$ cat src/rtl/mxv_frame_loader_pkg.sv
// Shared types and frame constants for the MxV front-end loader.
// Frame layout on the wire: SOF, L, CMD, payload, EOF.
package mxv_frame_loader_pkg;

    typedef logic [7:0] byte_t;
    typedef logic [3:0] addr_t;
    typedef logic [2:0] bank_sel_t;

    localparam byte_t SOF       = 8'hFE;
    localparam byte_t EOF       = 8'hEF;
    localparam byte_t CMD_SIZE  = 8'h01;
    localparam byte_t CMD_START = 8'h03;
    localparam byte_t CMD_MAT   = 8'h04;
    localparam byte_t CMD_VEC   = 8'h05;

    typedef enum logic [2:0] {
        ST_IDLE = 3'd0,
        ST_LEN  = 3'd1,
        ST_CMD  = 3'd2,
        ST_DATA = 3'd3,
        ST_END  = 3'd4
    } state_t;

endpackage

$ cat src/rtl/mxv_frame_loader_bank_ram.sv
// One 16x8 row bank: synchronous write, registered read-first output.
// The storage array is deliberately left unreset; only the output register clears.
module mxv_bank_ram
    import mxv_frame_loader_pkg::*;
#(
    parameter int DEPTH = 16
) (
    input  logic  clk,
    input  logic  rst,
    input  logic  wr_en,
    input  addr_t wr_addr,
    input  byte_t wr_data,
    input  logic  rd_en,
    input  addr_t rd_addr,
    output byte_t rd_data
);

    byte_t mem [DEPTH];

    always_ff @(posedge clk) begin
        if (wr_en) mem[wr_addr] <= wr_data;
    end

    // Same-edge read of a word being written returns the old contents.
    always_ff @(posedge clk) begin
        if (rst)        rd_data <= '0;
        else if (rd_en) rd_data <= mem[rd_addr];
    end

endmodule

$ cat src/rtl/mxv_frame_loader.sv
// MxV front-end: parses UART command frames, fills row banks and the vector
// register, and produces the op_start pulse and the divided tick enable.
module mxv_frame_loader
    import mxv_frame_loader_pkg::*;
#(
    parameter int CLK_DIV = 4,
    parameter int NBANKS  = 8,
    parameter int DEPTH   = 16
) (
    input  logic        clk,
    input  logic        rst,
    input  logic [7:0]  rx_data,
    input  logic        rx_valid,
    input  logic        rd_en,
    input  logic [2:0]  rd_bank,
    input  logic [3:0]  rd_addr,
    output logic [7:0]  rd_data,
    output logic [63:0] vec_data,
    output logic [3:0]  mat_size,
    output logic        op_start,
    output logic        frame_err,
    output logic        tick,
    output state_t      dbg_state
);

    // Handshake: rx_data is consumed on every rising edge where rx_valid=1;
    // there is no back-pressure, so the parser must accept a byte every cycle.

    localparam int CW = (CLK_DIV > 2) ? $clog2(CLK_DIV) : 1;

    state_t    state;
    byte_t     len;
    byte_t     cmd;
    byte_t     remaining;
    byte_t     pend_size;
    byte_t     k;
    logic [3:0] row;
    logic [3:0] col;
    logic      mat_wr;
    bank_sel_t rd_bank_q;
    logic [CW-1:0] div_cnt;
    byte_t     bank_rd [NBANKS];

    assign dbg_state = state;

    // Row/column counters replace k/N and k%N; writing stops once row reaches N.
    assign mat_wr = rx_valid && (state == ST_DATA) && (cmd == CMD_MAT) && (row < mat_size);

    always_ff @(posedge clk) begin
        if (rst) begin
            state     <= ST_IDLE;
            len       <= '0;
            cmd       <= '0;
            remaining <= '0;
            pend_size <= '0;
            k         <= '0;
            row       <= '0;
            col       <= '0;
            mat_size  <= '0;
            vec_data  <= '0;
            op_start  <= 1'b0;
            frame_err <= 1'b0;
        end else begin
            op_start  <= 1'b0;
            frame_err <= 1'b0;
            if (rx_valid) begin
                case (state)
                    ST_IDLE: begin
                        if (rx_data == SOF) state <= ST_LEN;
                    end
                    ST_LEN: begin
                        len <= rx_data;
                        if (rx_data < 8'd2) begin
                            frame_err <= 1'b1;
                            state     <= ST_IDLE;
                        end else begin
                            state <= ST_CMD;
                        end
                    end
                    ST_CMD: begin
                        cmd       <= rx_data;
                        remaining <= len - 8'd2;
                        k         <= '0;
                        row       <= '0;
                        col       <= '0;
                        pend_size <= '0;
                        state     <= (len == 8'd2) ? ST_END : ST_DATA;
                    end
                    ST_DATA: begin
                        remaining <= remaining - 8'd1;
                        k         <= k + 8'd1;
                        if (remaining == 8'd1) state <= ST_END;
                        case (cmd)
                            CMD_SIZE: begin
                                if (k == 8'd0) pend_size <= rx_data;
                            end
                            CMD_VEC: begin
                                if (k < {4'd0, mat_size}) vec_data[{k[2:0], 3'b000} +: 8] <= rx_data;
                            end
                            CMD_MAT: begin
                                if (mat_wr) begin
                                    if (col == mat_size - 4'd1) begin
                                        col <= '0;
                                        row <= row + 4'd1;
                                    end else begin
                                        col <= col + 4'd1;
                                    end
                                end
                            end
                            default: ;
                        endcase
                    end
                    ST_END: begin
                        state <= ST_IDLE;
                        if (rx_data == EOF) begin
                            if (cmd == CMD_SIZE) begin
                                if (pend_size == 8'd0 || pend_size > 8'd8) frame_err <= 1'b1;
                                else mat_size <= pend_size[3:0];
                            end else if (cmd == CMD_START) begin
                                op_start <= 1'b1;
                            end
                        end else begin
                            frame_err <= 1'b1;
                        end
                    end
                    default: state <= ST_IDLE;
                endcase
            end
        end
    end

    for (genvar i = 0; i < NBANKS; i++) begin : g_bank
        mxv_bank_ram #(.DEPTH(DEPTH)) u_bank (
            .clk     (clk),
            .rst     (rst),
            .wr_en   (mat_wr && (row[2:0] == bank_sel_t'(i))),
            .wr_addr (col),
            .wr_data (rx_data),
            .rd_en   (rd_en),
            .rd_addr (rd_addr),
            .rd_data (bank_rd[i])
        );
    end

    // All banks read together; the registered bank select picks the result.
    always_ff @(posedge clk) begin
        if (rst)        rd_bank_q <= '0;
        else if (rd_en) rd_bank_q <= rd_bank;
    end

    assign rd_data = bank_rd[rd_bank_q];

    always_ff @(posedge clk) begin
        if (rst)                              div_cnt <= '0;
        else if (div_cnt == CW'(CLK_DIV - 1)) div_cnt <= '0;
        else                                  div_cnt <= div_cnt + 1'b1;
    end

    assign tick = (div_cnt == CW'(CLK_DIV - 1));

endmodule

$ cat config.mk
export PLATFORM = asap7
export DESIGN_NAME = mxv_frame_loader
export DESIGN_NICKNAME = d
export VERILOG_FILES = /design/src/rtl/mxv_frame_loader_pkg.sv /design/src/rtl/mxv_frame_loader_bank_ram.sv /design/src/rtl/mxv_frame_loader.sv
export SDC_FILE = /design/constraint.sdc
export NUM_CORES = 1
export LEC_CHECK = 0
export BUFFER_PORTS_ARGS = -buffer_cell BUFx2_ASAP7_75t_R
export CAP_MARGIN = 20
export CORE_ASPECT_RATIO = 1.2
export CORE_MARGIN = 2.5
export CORE_UTILIZATION = 50
export CORNER = WC
export CTS_CLUSTER_SIZE = 40
export DETAILED_ROUTE_END_ITERATION = 8
export PLACE_DENSITY = 0.68
export SLEW_MARGIN = 20
export SYNTH_ARGS = -nofsm -noshare
export SYNTH_HDL_FRONTEND = slang
export SYNTH_SLANG_ARGS = --single-unit
export TNS_END_PERCENT = 1
$ cat constraint.sdc
# times in ps, capacitances in fF
create_clock -name clk -period 690 [get_ports clk]
set_input_delay 103.5 -clock clk [delete_from_list [all_inputs] [get_ports clk]]
set_output_delay 103.5 -clock clk [all_outputs]
set_load 5 [all_outputs]
==> impl_metrics.py, run 1 <==
metrics = {
    "outcome": {
        "status": "completed",
    },
    "detailed_routing": {
        "wl_m2_mm": 7.69,
        "drt_iter0_markers": 1625,
        "avgRoutedWirePerCell_um": 2.99,
        "avgViaCountPerCell": 8.59,
        "finalWirelength_mm": 21.4,
        "via_count": 61300,
        "postRouteAntennaNets": 0,
        "m3WireLength_mm": 10.9,
        "drc_errors": 0,
        "drt_pre_antenna_iters": 4,
        "m4_length_mm": 2.35,
    },
    "setup_path": {
        "crit_required_ps": 587,
        "crit_top_cell": "BUFx2",
        "crit_path_end_kind": "output port",
        "worstPathArrival_ps": 554,
        "cp_cell_sequence": "BUFx2 > NAND2x1 > OA211x2 > OR3x1 > OA21x2 > BUFx2",
        "cp_max_fo": 28,
        "slowest_delay_ps": 105,
        "slowest_stage": "BUFx2",
        "startpoint_type": "flop",
        "criticalPathCategory": "flop to output port",
    },
    "place": {
        "gp_congestion": 0.590,
        "hpwl_mm": 14.2,
        "io_buffers": 100,
        "place_area_sq_um": 863,
        "pre_cts_ws_ps": 43.2,
    },
    "pwr": {
        "p_per_area_nw_per_um2": 3830,
        "power_mw": 3.45,
        "peakVddDrop_mv": 2.28,
        "p_leak_nw": 11300,
    },
    "sta": {
        "fin_crit_sh_pct": 95.2,
        "slew-limit-headroom_pct": 24.4,
        "final_hold_viol_count": 0,
        "rsz0062_at_grt": "no",
        "finalSetupTns_ps": 0,
        "slew_violations": 0,
        "max_freq_mhz": 1520,
        "period_needed_ps": 657,
        "setup_viol": 0,
        "fin_skew_ps": 15.2,
        "layout_setup_ws_ps": 32.8,
        "tightest_slew_ps": 242,
    },
    "finish": {
        "n_fill_cell": 8778,
        "nets": 6684,
        "area_delta_synth_final_pct": 1.80,
        "final_common_cell": "DFFHQNx1",
        "num_antenna_cells": 0,
        "finalInstanceArea_sq_um": 902,
        "drive_gt1_share_pct": 21.5,
        "final_cell_mix": "DFFHQNx1 (1,212), AND3x1 (1,193), AOI21x1 (1,033)",
        "fin_util_pct": 51.3,
    },
    "global_routing": {
        "grt_pass1_wl_mm": 31.4,
        "grt_util_all_layers_pct": 11.2,
        "grt_pass1_vias": 53300,
        "overflow": 0,
        "grt_max_degree": 76,
    },
    "floorplan": {
        "die_area_sq_um": 2220,
        "io_pins": 101,
        "fp.dieW_um": 43.4,
        "die_y_um": 51.1,
        "start_util_pct": 50.4,
        "core_area_sq_um": 1760,
        "rows": 170,
    },
    "clock_network": {
        "cts_inserted_buffers": 68,
        "clock_sinks": 1214,
        "cts_tree": "built",
        "root_buffer": "BUFx16f",
        "clk_latency_ps": 135,
        "cts_resized": 0,
        "cts_buffer_depth": 3,
        "clk_pin_slew_ps": 23,
        "htreeDepth": 3,
    },
    "yosys": {
        "ys_seq_elements": 1214,
        "synth_warnings": 1,
        "postSynthAreaPerCell_sq_um": 0.125,
        "ys_types": 39,
        "seq_area_frac_synth_pct": 39.9,
        "syn_area_sq_um": 886,
        "synthArstFlopShare_pct": 0,
        "synthFlopType": "DFFHQNx1",
        "synth_cells": 7065,
        "syn_nets": 7084,
    },
    "job": {
        "drv_cap": 0,
    },
    "min_path": {
        "min_path_type": "input port to flop",
    },
}
## cell type report
class	instances	area (sq um)	share of cell area, %
Multi-Input combinational cell	4315	432	47.9
Sequential cell	1214	354	39.2
Clock buffer	111	37.2	4.12
Timing Repair Buffer	368	34.2	3.79
Inverter	698	31.2	3.46
Tap cell	426	12.4	1.38
Clock inverter	10	1.14	0.126
## worst max-delay path: cells and delay by family, from the launching register on
kind | cells | cell delay [ps]
compound gates | 2 | 93
flops | 1 | 97
simple gates | 2 | 79
buf+inv | 2 | 150
## state kept, by name, summed over array words and instances (netlist names)
register               flops
g_bank.u_bank.mem       1024
g_bank.u_bank.rd_data     64
vec_data                  64
cmd                        8
k                          8
len                        8
pend_size                  8
remaining                  8
col                        4
mat_size                   4
row                        4
dbg_state                  3
rd_bank_q                  3
div_cnt                    2
frame_err                  1
op_start                   1
## synthesized netlist by cell type (all sizes together), types with 6 or more instances
master / number / share of area [%]
OR5: 6 / 0.079
AO21: 48 / 0.47
OA21: 80 / 0.92
AND4: 21 / 0.25
AND5: 11 / 0.22
OAI21: 7 / 0.092
BUF: 838 / 7.9
OR3: 348 / 3.4
OA211: 638 / 8.4
AND2: 81 / 0.80
OR2: 100 / 0.99
NAND2: 624 / 6.2
INV: 698 / 3.5
OR4: 20 / 0.23
AND3: 1193 / 12
NOR2: 78 / 0.77
DFFHQN: 1214 / 40
XNOR2: 7 / 0.13
AOI21: 1033 / 14
## worst paths after layout
path,cells past startpoint,startpoint,end,slack [ps]
worst max-delay path,6,rd_bank_q[0]$_SDFFE_PP0P_,rd_data[5],33
worst min-delay path,2,rx_valid,frame_err$_SDFF_PP0_,16
worst max register to register,9,dbg_state[1]$_SDFFE_PP0P_,g_bank[0].u_bank.mem[3][2]$_DFFE_PP_,47
worst min register to register,1,g_bank[4].u_bank.mem[6][4]$_DFFE_PP_,g_bank[4].u_bank.mem[6][4]$_DFFE_PP_,78
## per-layer routing
metal / up-vias / global-route usage, %
M1: 23100 / -
M2: 34300 / 25.8
M3: 3745 / 23.8
M4: 258 / 2.28
M5: 6 / 2.01
M6: 2 / 0
M7: - / 0
## through the flow
stage,instances,hold slack (ps)
global placement,7013,77.3
CTS,7137,1.02
finish,7142,16.4
detailed placement,7015,78.0
global route,7142,6.29
floorplan,7065,75.8
## power by group
| group | switching (mW) | internal (mW) |
|---|---|---|
| Clock | 0.588 | 0.946 |
| Sequential | 0.00763 | 1.65 |
| Combinational | 0.146 | 0.104 |
| Total | 0.742 | 2.70 |
## logic make-up after synthesis
logic type / after synthesis / share of synthesized area, %
and+or+nand+nor: 2484 / 24.8
AOI/OAI and AO/OA: 1820 / 23.7
buffers and inverters: 1536 / 11.3
DFF: 1214 / 39.9
xor gates and xnor gates: 11 / 0.199
## timing repair
| action | 4_1_cts | 5_1_grt |
|---|---|---|
| setup buffers | 1 | 3 |
| setup endpoints to repair | 8 | 6 |
| cloned | 0 | 0 |
| hold buffers | 0 | 0 |
No activity file was read; power rests on OpenSTA's default activity.
==> run 2: changes to the inputs <==
--- a/config.mk
+++ b/config.mk
@@ -5,6 +5,7 @@
 export SDC_FILE = /design/constraint.sdc
 export NUM_CORES = 1
 export LEC_CHECK = 0
+export ABC_AREA = 1
 export BUFFER_PORTS_ARGS = -buffer_cell BUFx2_ASAP7_75t_R
 export CAP_MARGIN = 20
 export CORE_ASPECT_RATIO = 1.2
==> run 2 against run 1 <==
  * Total power rose by 8.6%
  * Synthesized cell count rose by 18%
  * Hold slack improved by 3.5 ps
  * Clock power barely moved
  * Largest cell class unchanged
  * Cell count rose by 19%
  * Register-to-register slack barely moved
  * Critical path depth did not move
==> impl_metrics.py, run 2 <==
metrics = {
    "min_path": {
        "hold_depth": 2,
        "holdCritStartpoint": "rd_bank[0]",
        "min_path_type": "input port to flop",
        "worstHoldEndpoint": "rd_bank_q[0]$_SDFFE_PP0P_",
    },
    "yosys": {
        "seq_area_frac_synth_pct": 33.9,
        "syn_area_sq_um": 1050,
        "synth_cells": 8331,
        "yosysTopAreaCellShare_pct": 33.9,
        "yosys.area.top_type": "DFFHQNx1",
        "postSynthAreaPerCell_sq_um": 0.126,
        "syn_nets": 8350,
        "synth_warnings": 1,
        "yosysMostFrequentCell": "OAI21x1",
        "synth_commonest_cells": "OAI21x1 (1,382), DFFHQNx1 (1,214), AO21x1 (1,207)",
        "synth_area_leaders": "DFFHQNx1 (34%), OAI21x1 (15%), NAND3x1 (12%)",
        "ys_types": 41,
        "synthFlopType": "DFFHQNx1",
        "ys_seq_elements": 1214,
        "synthArstFlopShare_pct": 0,
    },
    "place": {
        "io_buffers": 100,
        "hpwl_mm": 16.0,
        "gp_congestion": 0.586,
    },
    "setup_path": {
        "slowest_stage": "DFFHQNx2",
        "r2r_start": "dbg_state[1]$_SDFFE_PP0P_",
        "criticalPathCategory": "flop to output port",
        "cp_cell_sequence": "BUFx2 > AO21x1 > AO21x1 > OA21x2 > OAI21x1 > BUFx2",
        "reg2reg_slack_ps": 48,
        "slowest_delay_ps": 97,
        "r2r-end": "g_bank[5].u_bank.mem[15][7]$_DFFE_PP_",
        "crit_path_end_kind": "output port",
        "startpoint_type": "flop",
        "worstPathArrival_ps": 550,
        "crit_required_ps": 587,
        "reg2reg_depth": 9,
        "cp_max_fo": 32,
    },
    "finish": {
        "nets": 8003,
        "final_common_cell": "OAI21x1",
        "fin_util_pct": 51.2,
        "largest_register": "g_bank.u_bank.mem",
        "area_delta_synth_final_pct": 1.38,
        "n_fill_cell": 10300,
        "reg.largest.list": "g_bank.u_bank.mem x1024, g_bank.u_bank.rd_data x64, vec_data x64",
        "largest_register_ffs": 1024,
        "final_cell_mix": "OAI21x1 (1,382), DFFHQNx1 (1,213), AO21x1 (1,207)",
        "drive_gt1_share_pct": 11.0,
        "num_antenna_cells": 0,
    },
    "global_routing": {
        "grt_pass1_vias": 63400,
        "grt_util_all_layers_pct": 11.5,
        "grt_pass1_wl_mm": 37.6,
        "overflow": 0,
        "grt_max_degree": 78,
    },
    "clock_network": {
        "clock_sinks": 1214,
        "cts_buffer_depth": 3,
        "clk_pin_slew_ps": 23,
        "htreeDepth": 3,
        "clk_latency_ps": 135,
        "cts_inserted_buffers": 69,
        "root_buffer": "BUFx16f",
        "cts_tree": "built",
    },
    "sta": {
        "final_hold_viol_count": 0,
        "fin_skew_ps": 15.0,
        "fin_crit_sh_pct": 94.8,
        "setup_viol": 0,
        "slew-limit-headroom_pct": 20.5,
        "slew_violations": 0,
        "finalSetupTns_ps": 0,
        "max_freq_mhz": 1530,
        "period_needed_ps": 654,
        "rsz0062_at_grt": "no",
        "tightest_slew_ps": 255,
    },
    "pwr": {
        "peakVddDrop_mv": 2.08,
        "power_mw": 3.75,
        "p_per_area_nw_per_um2": 3540,
        "p_leak_nw": 12500,
    },
    "floorplan": {
        "rows": 184,
        "fp.dieW_um": 46.7,
        "die_y_um": 55.1,
        "start_util_pct": 50.5,
        "core_area_sq_um": 2070,
        "die_area_sq_um": 2580,
        "io_pins": 101,
    },
    "detailed_routing": {
        "postRouteAntennaNets": 0,
        "drt_iter0_markers": 1273,
        "m3WireLength_mm": 13.3,
        "avgViaCountPerCell": 8.34,
        "avgRoutedWirePerCell_um": 3.01,
        "drc_errors": 0,
        "via_count": 70800,
        "drt_pre_antenna_iters": 7,
        "wl_m2_mm": 8.96,
        "finalWirelength_mm": 25.5,
        "m4_length_mm": 2.85,
    },
    "outcome": {
        "status": "completed",
    },
    "job": {
        "drv_cap": 0,
    },
}
## run 2: through the flow
stage | instances | instance area [sq um] | hold slack, ps | setup WS, ps
after global routing | 8491 | 1060 | 8.35 | 22.9
final | 8491 | 1060 | 19.9 | 36.2
after global placement | 8361 | 1020 | 78.5 | 25.0
after CTS | 8480 | 1060 | 0.927 | 15.1
after detailed placement | 8363 | 1020 | 78.9 | 12.5
after floorplan | 8331 | 1050 | 75.8 | 181
## run 2: where the power goes
group          total, mW  internal, mW  switching (mW)
sequential          1.70          1.68          0.0233
clock               1.51         0.903           0.604
combinational      0.540         0.175           0.356
total               3.75          2.75           0.983
## run 2: cells by family after synthesis
family | Yosys count | share of synthesized area, %
AO/OA/AOI/OAI | 3014 | 30.2
AND/OR/NAND/NOR | 2074 | 23.1
buffers and inverters | 2017 | 12.6
flip-flops | 1214 | 33.9
XOR/XNOR | 12 | 0.187
## run 2: layout make-up
class                   count  area (sq um)  share of cell area (%)
multi-input cells        5100           559                    52.8
flip-flops and latches   1214           354                    33.4
inverters                1185          53.4                    5.04
repair buffers            414          42.5                    4.01
clock buffers             103          35.2                    3.32
well taps                 461          13.4                    1.27
clock inverters            14          2.03                   0.191
## run 2: worst max path at each step
| stage | start | endpoint | slack (ps) |
|---|---|---|---|
| after global placement | rx_valid | g_bank[7].u_bank.mem[12][0]$_DFFE_PP_ | 25 |
| after detailed placement | rx_valid | g_bank[7].u_bank.mem[13][7]$_DFFE_PP_ | 13 |
| after global routing | rd_bank_q[0]$_SDFFE_PP0P_ | rd_data[4] | 23 |
| after floorplan | dbg_state[1]$_SDFFE_PP0P_ | g_bank[6].u_bank.mem[0][7]$_DFFE_PP_ | 181 |
| after CTS | dbg_state[1]$_SDFFE_PP0P_ | g_bank[7].u_bank.mem[13][7]$_DFFE_PP_ | 15 |
| final | rd_bank_q[0]$_SDFFE_PP0P_ | rd_data[3] | 36 |
## run 2: repair_timing
| item | in CTS | in global routing |
|---|---|---|
| resized for setup | 0 | 1 |
| hold buffers | 0 | 0 |
| endpoints found under the setup margin | 0 | 36 |
| setup buffers | 0 | 0 |
## run 2: layer usage
metal,part of all wire (%),vias to the layer above,track usage [%]
M6,0.016,0,0
M2,35,40100,25.7
M4,11,247,2.76
M3,52,4127,25.3
M5,1.6,8,1.51
M1,-,26300,-
M7,0,-,0
## run 2: worst max-delay path, delay by kind of cell (launching register included)
| family | cells | cell delay [ps] |
|---|---|---|
| AO/OA/AOI/OAI | 4 | 161 |
| buffers and inverters | 2 | 152 |
| flip-flops | 1 | 97 |
==> run 3: changes to the inputs <==
--- a/config.mk
+++ b/config.mk
@@ -15,6 +15,7 @@
 export CTS_CLUSTER_SIZE = 40
 export DETAILED_ROUTE_END_ITERATION = 8
 export PLACE_DENSITY = 0.68
+export REMOVE_ABC_BUFFERS = 1
 export SLEW_MARGIN = 20
 export SYNTH_ARGS = -nofsm -noshare
 export SYNTH_HDL_FRONTEND = slang
==> run 3 against run 2 <==
  * Non-clock buffer count decreased by 1
  * Via count rose by 0.40%
  * Sequential share of layout area about the same
==> impl_metrics.py, run 3 (synthesis gave the netlist of run 2 again) <==
metrics = {
    "detailed_routing": {
        "postRouteAntennaNets": 0,
        "m3WireLength_mm": 13.5,
        "avgViaCountPerCell": 8.38,
        "drt_pre_antenna_iters": 6,
        "finalWirelength_mm": 25.6,
        "drt_iter0_markers": 1191,
        "wl_m2_mm": 8.96,
        "m4_length_mm": 2.55,
        "via_count": 71100,
        "avgRoutedWirePerCell_um": 3.01,
        "drc_errors": 0,
    },
    "setup_path": {
        "crit_start": "rd_bank_q[0]$_SDFFE_PP0P_",
        "slowest_stage": "DFFHQNx2",
        "r2r_start": "mat_size[1]$_SDFFE_PP0P_",
        "reg2reg_slack_ps": 62,
        "r2r-end": "g_bank[7].u_bank.mem[12][5]$_DFFE_PP_",
        "reg2reg_depth": 10,
        "criticalPathCategory": "flop to output port",
        "critPathCapture": "rd_data[4]",
        "crit_required_ps": 587,
        "cp_max_fo": 32,
        "slowest_delay_ps": 98,
        "crit_path_end_kind": "output port",
        "cp_cell_sequence": "BUFx2 > AO21x1 > AO21x1 > OA21x2 > OAI21x1 > BUFx2",
        "worstPathArrival_ps": 553,
        "startpoint_type": "flop",
    },
    "global_routing": {
        "grt_pass1_wl_mm": 37.6,
        "grt_max_degree": 72,
        "grt_util_all_layers_pct": 11.5,
        "grt_pass1_vias": 63200,
        "overflow": 0,
    },
    "floorplan": {
        "rows": 184,
        "die_area_sq_um": 2580,
        "die_y_um": 55.1,
        "core_area_sq_um": 2070,
        "io_pins": 101,
        "fp.dieW_um": 46.7,
        "start_util_pct": 50.5,
    },
    "finish": {
        "largest_register": "g_bank.u_bank.mem",
        "reg.largest.list": "g_bank.u_bank.mem x1024, g_bank.u_bank.rd_data x64, vec_data x64",
        "stdcell_count": 8493,
        "n_fill_cell": 10300,
        "final_cell_mix": "OAI21x1 (1,382), DFFHQNx1 (1,213), AO21x1 (1,207)",
        "layout.area.seq_sq_um": 354,
        "nets": 8001,
        "num_antenna_cells": 0,
        "area_delta_synth_final_pct": 1.32,
        "drive_gt1_share_pct": 11.1,
        "final_common_cell": "OAI21x1",
        "largest_register_ffs": 1024,
        "multi_input_area_sq_um": 559,
    },
    "clock_network": {
        "cts_resized": 0,
        "htreeDepth": 3,
        "postCtsSetupRepairBufs": 0,
        "hold_buffers": 0,
        "cts_buffer_depth": 3,
        "clk_pin_slew_ps": 24,
        "cts_inserted_buffers": 68,
        "clock_sinks": 1214,
        "root_buffer": "BUFx16f",
        "clk_latency_ps": 132,
        "cts_tree": "built",
    },
    "place": {
        "io_buffers": 100,
        "hpwl_mm": 16.0,
        "dp.cells": 8360,
        "gp_congestion": 0.592,
    },
    "sta": {
        "setup_viol": 0,
        "max_freq_mhz": 1520,
        "slew-limit-headroom_pct": 14.9,
        "finalSetupTns_ps": 0,
        "fin_skew_ps": 13.1,
        "fin_crit_sh_pct": 95.1,
        "slew_violations": 0,
        "final_hold_viol_count": 0,
        "tightest_slew_ps": 272,
        "period_needed_ps": 656,
        "rsz0062_at_grt": "no",
    },
    "pwr": {
        "peakVddDrop_mv": 3.02,
        "p_leak_nw": 12500,
        "p_per_area_nw_per_um2": 3540,
    },
    "min_path": {
        "min_path_type": "input port to flop",
    },
    "outcome": {
        "status": "completed",
    },
    "job": {
        "drv_cap": 0,
    },
}
==> run 3: critical path, delay by kind of cell (launching register included) <==
family,cells,cell delay (ps)
buffers and inverters,2,151
AO/OA/AOI/OAI,4,166
flip-flops,1,98
==> run 3: how the worst min path moves through the flow <==
stage | cells after the start | startpoint | endpoint
after CTS | 2 | rd_bank[2] | rd_bank_q[2]$_SDFFE_PP0P_
after detailed placement | 1 | vec_data[63]$_SDFFE_PP0P_ | vec_data[63]$_SDFFE_PP0P_
final | 2 | rd_bank[2] | rd_bank_q[2]$_SDFFE_PP0P_
after global placement | 1 | vec_data[63]$_SDFFE_PP0P_ | vec_data[63]$_SDFFE_PP0P_
after floorplan | 1 | vec_data[56]$_SDFFE_PP0P_ | vec_data[56]$_SDFFE_PP0P_
after global routing | 2 | rd_bank[2] | rd_bank_q[2]$_SDFFE_PP0P_
==> run 3: stage by stage <==
step	power (mW)	hold slack (ps)	worst slack (ps)	utilization (%)	instance area [sq um]
2_1_floorplan	2.14	75.9	-1105	-	966
3_3_place_gp	2.29	78.0	89.0	49.2	1020
3_5_place_dp	2.30	78.8	78.2	49.2	1020
4_1_cts	3.74	2.57	24.6	51.0	1060
5_1_grt	3.82	8.77	13.6	51.2	1060
6_report	3.75	17.4	33.7	51.2	1060
==> run 3: report_power, final <==
group	switching (mW)	leakage, nW	total [mW]	internal [mW]
Combinational	0.361	8660	0.554	0.185
Sequential	0.0224	3060	1.70	1.68
Clock	0.593	793	1.50	0.902
==> run 3: area by class of cell <==
cell class,instances,area share (%)
Multi-Input combinational cell,5100,52.8
Clock inverter,6,0.0537
Tap cell,461,1.27
Timing Repair Buffer,413,4.03
Sequential cell,1214,33.4
Clock buffer,114,3.38
Inverter,1185,5.04
==> run 3: layer usage <==
metal | vias up | share of wire [%] | GRT usage (%)
M5 | 4 | 2.2 | 2.02
M2 | 40400 | 35 | 25.4
M4 | 270 | 9.9 | 2.05
M1 | 26300 | - | -
M7 | - | 0 | 0
M6 | 2 | 0 | 0
M3 | 4101 | 53 | 25.8
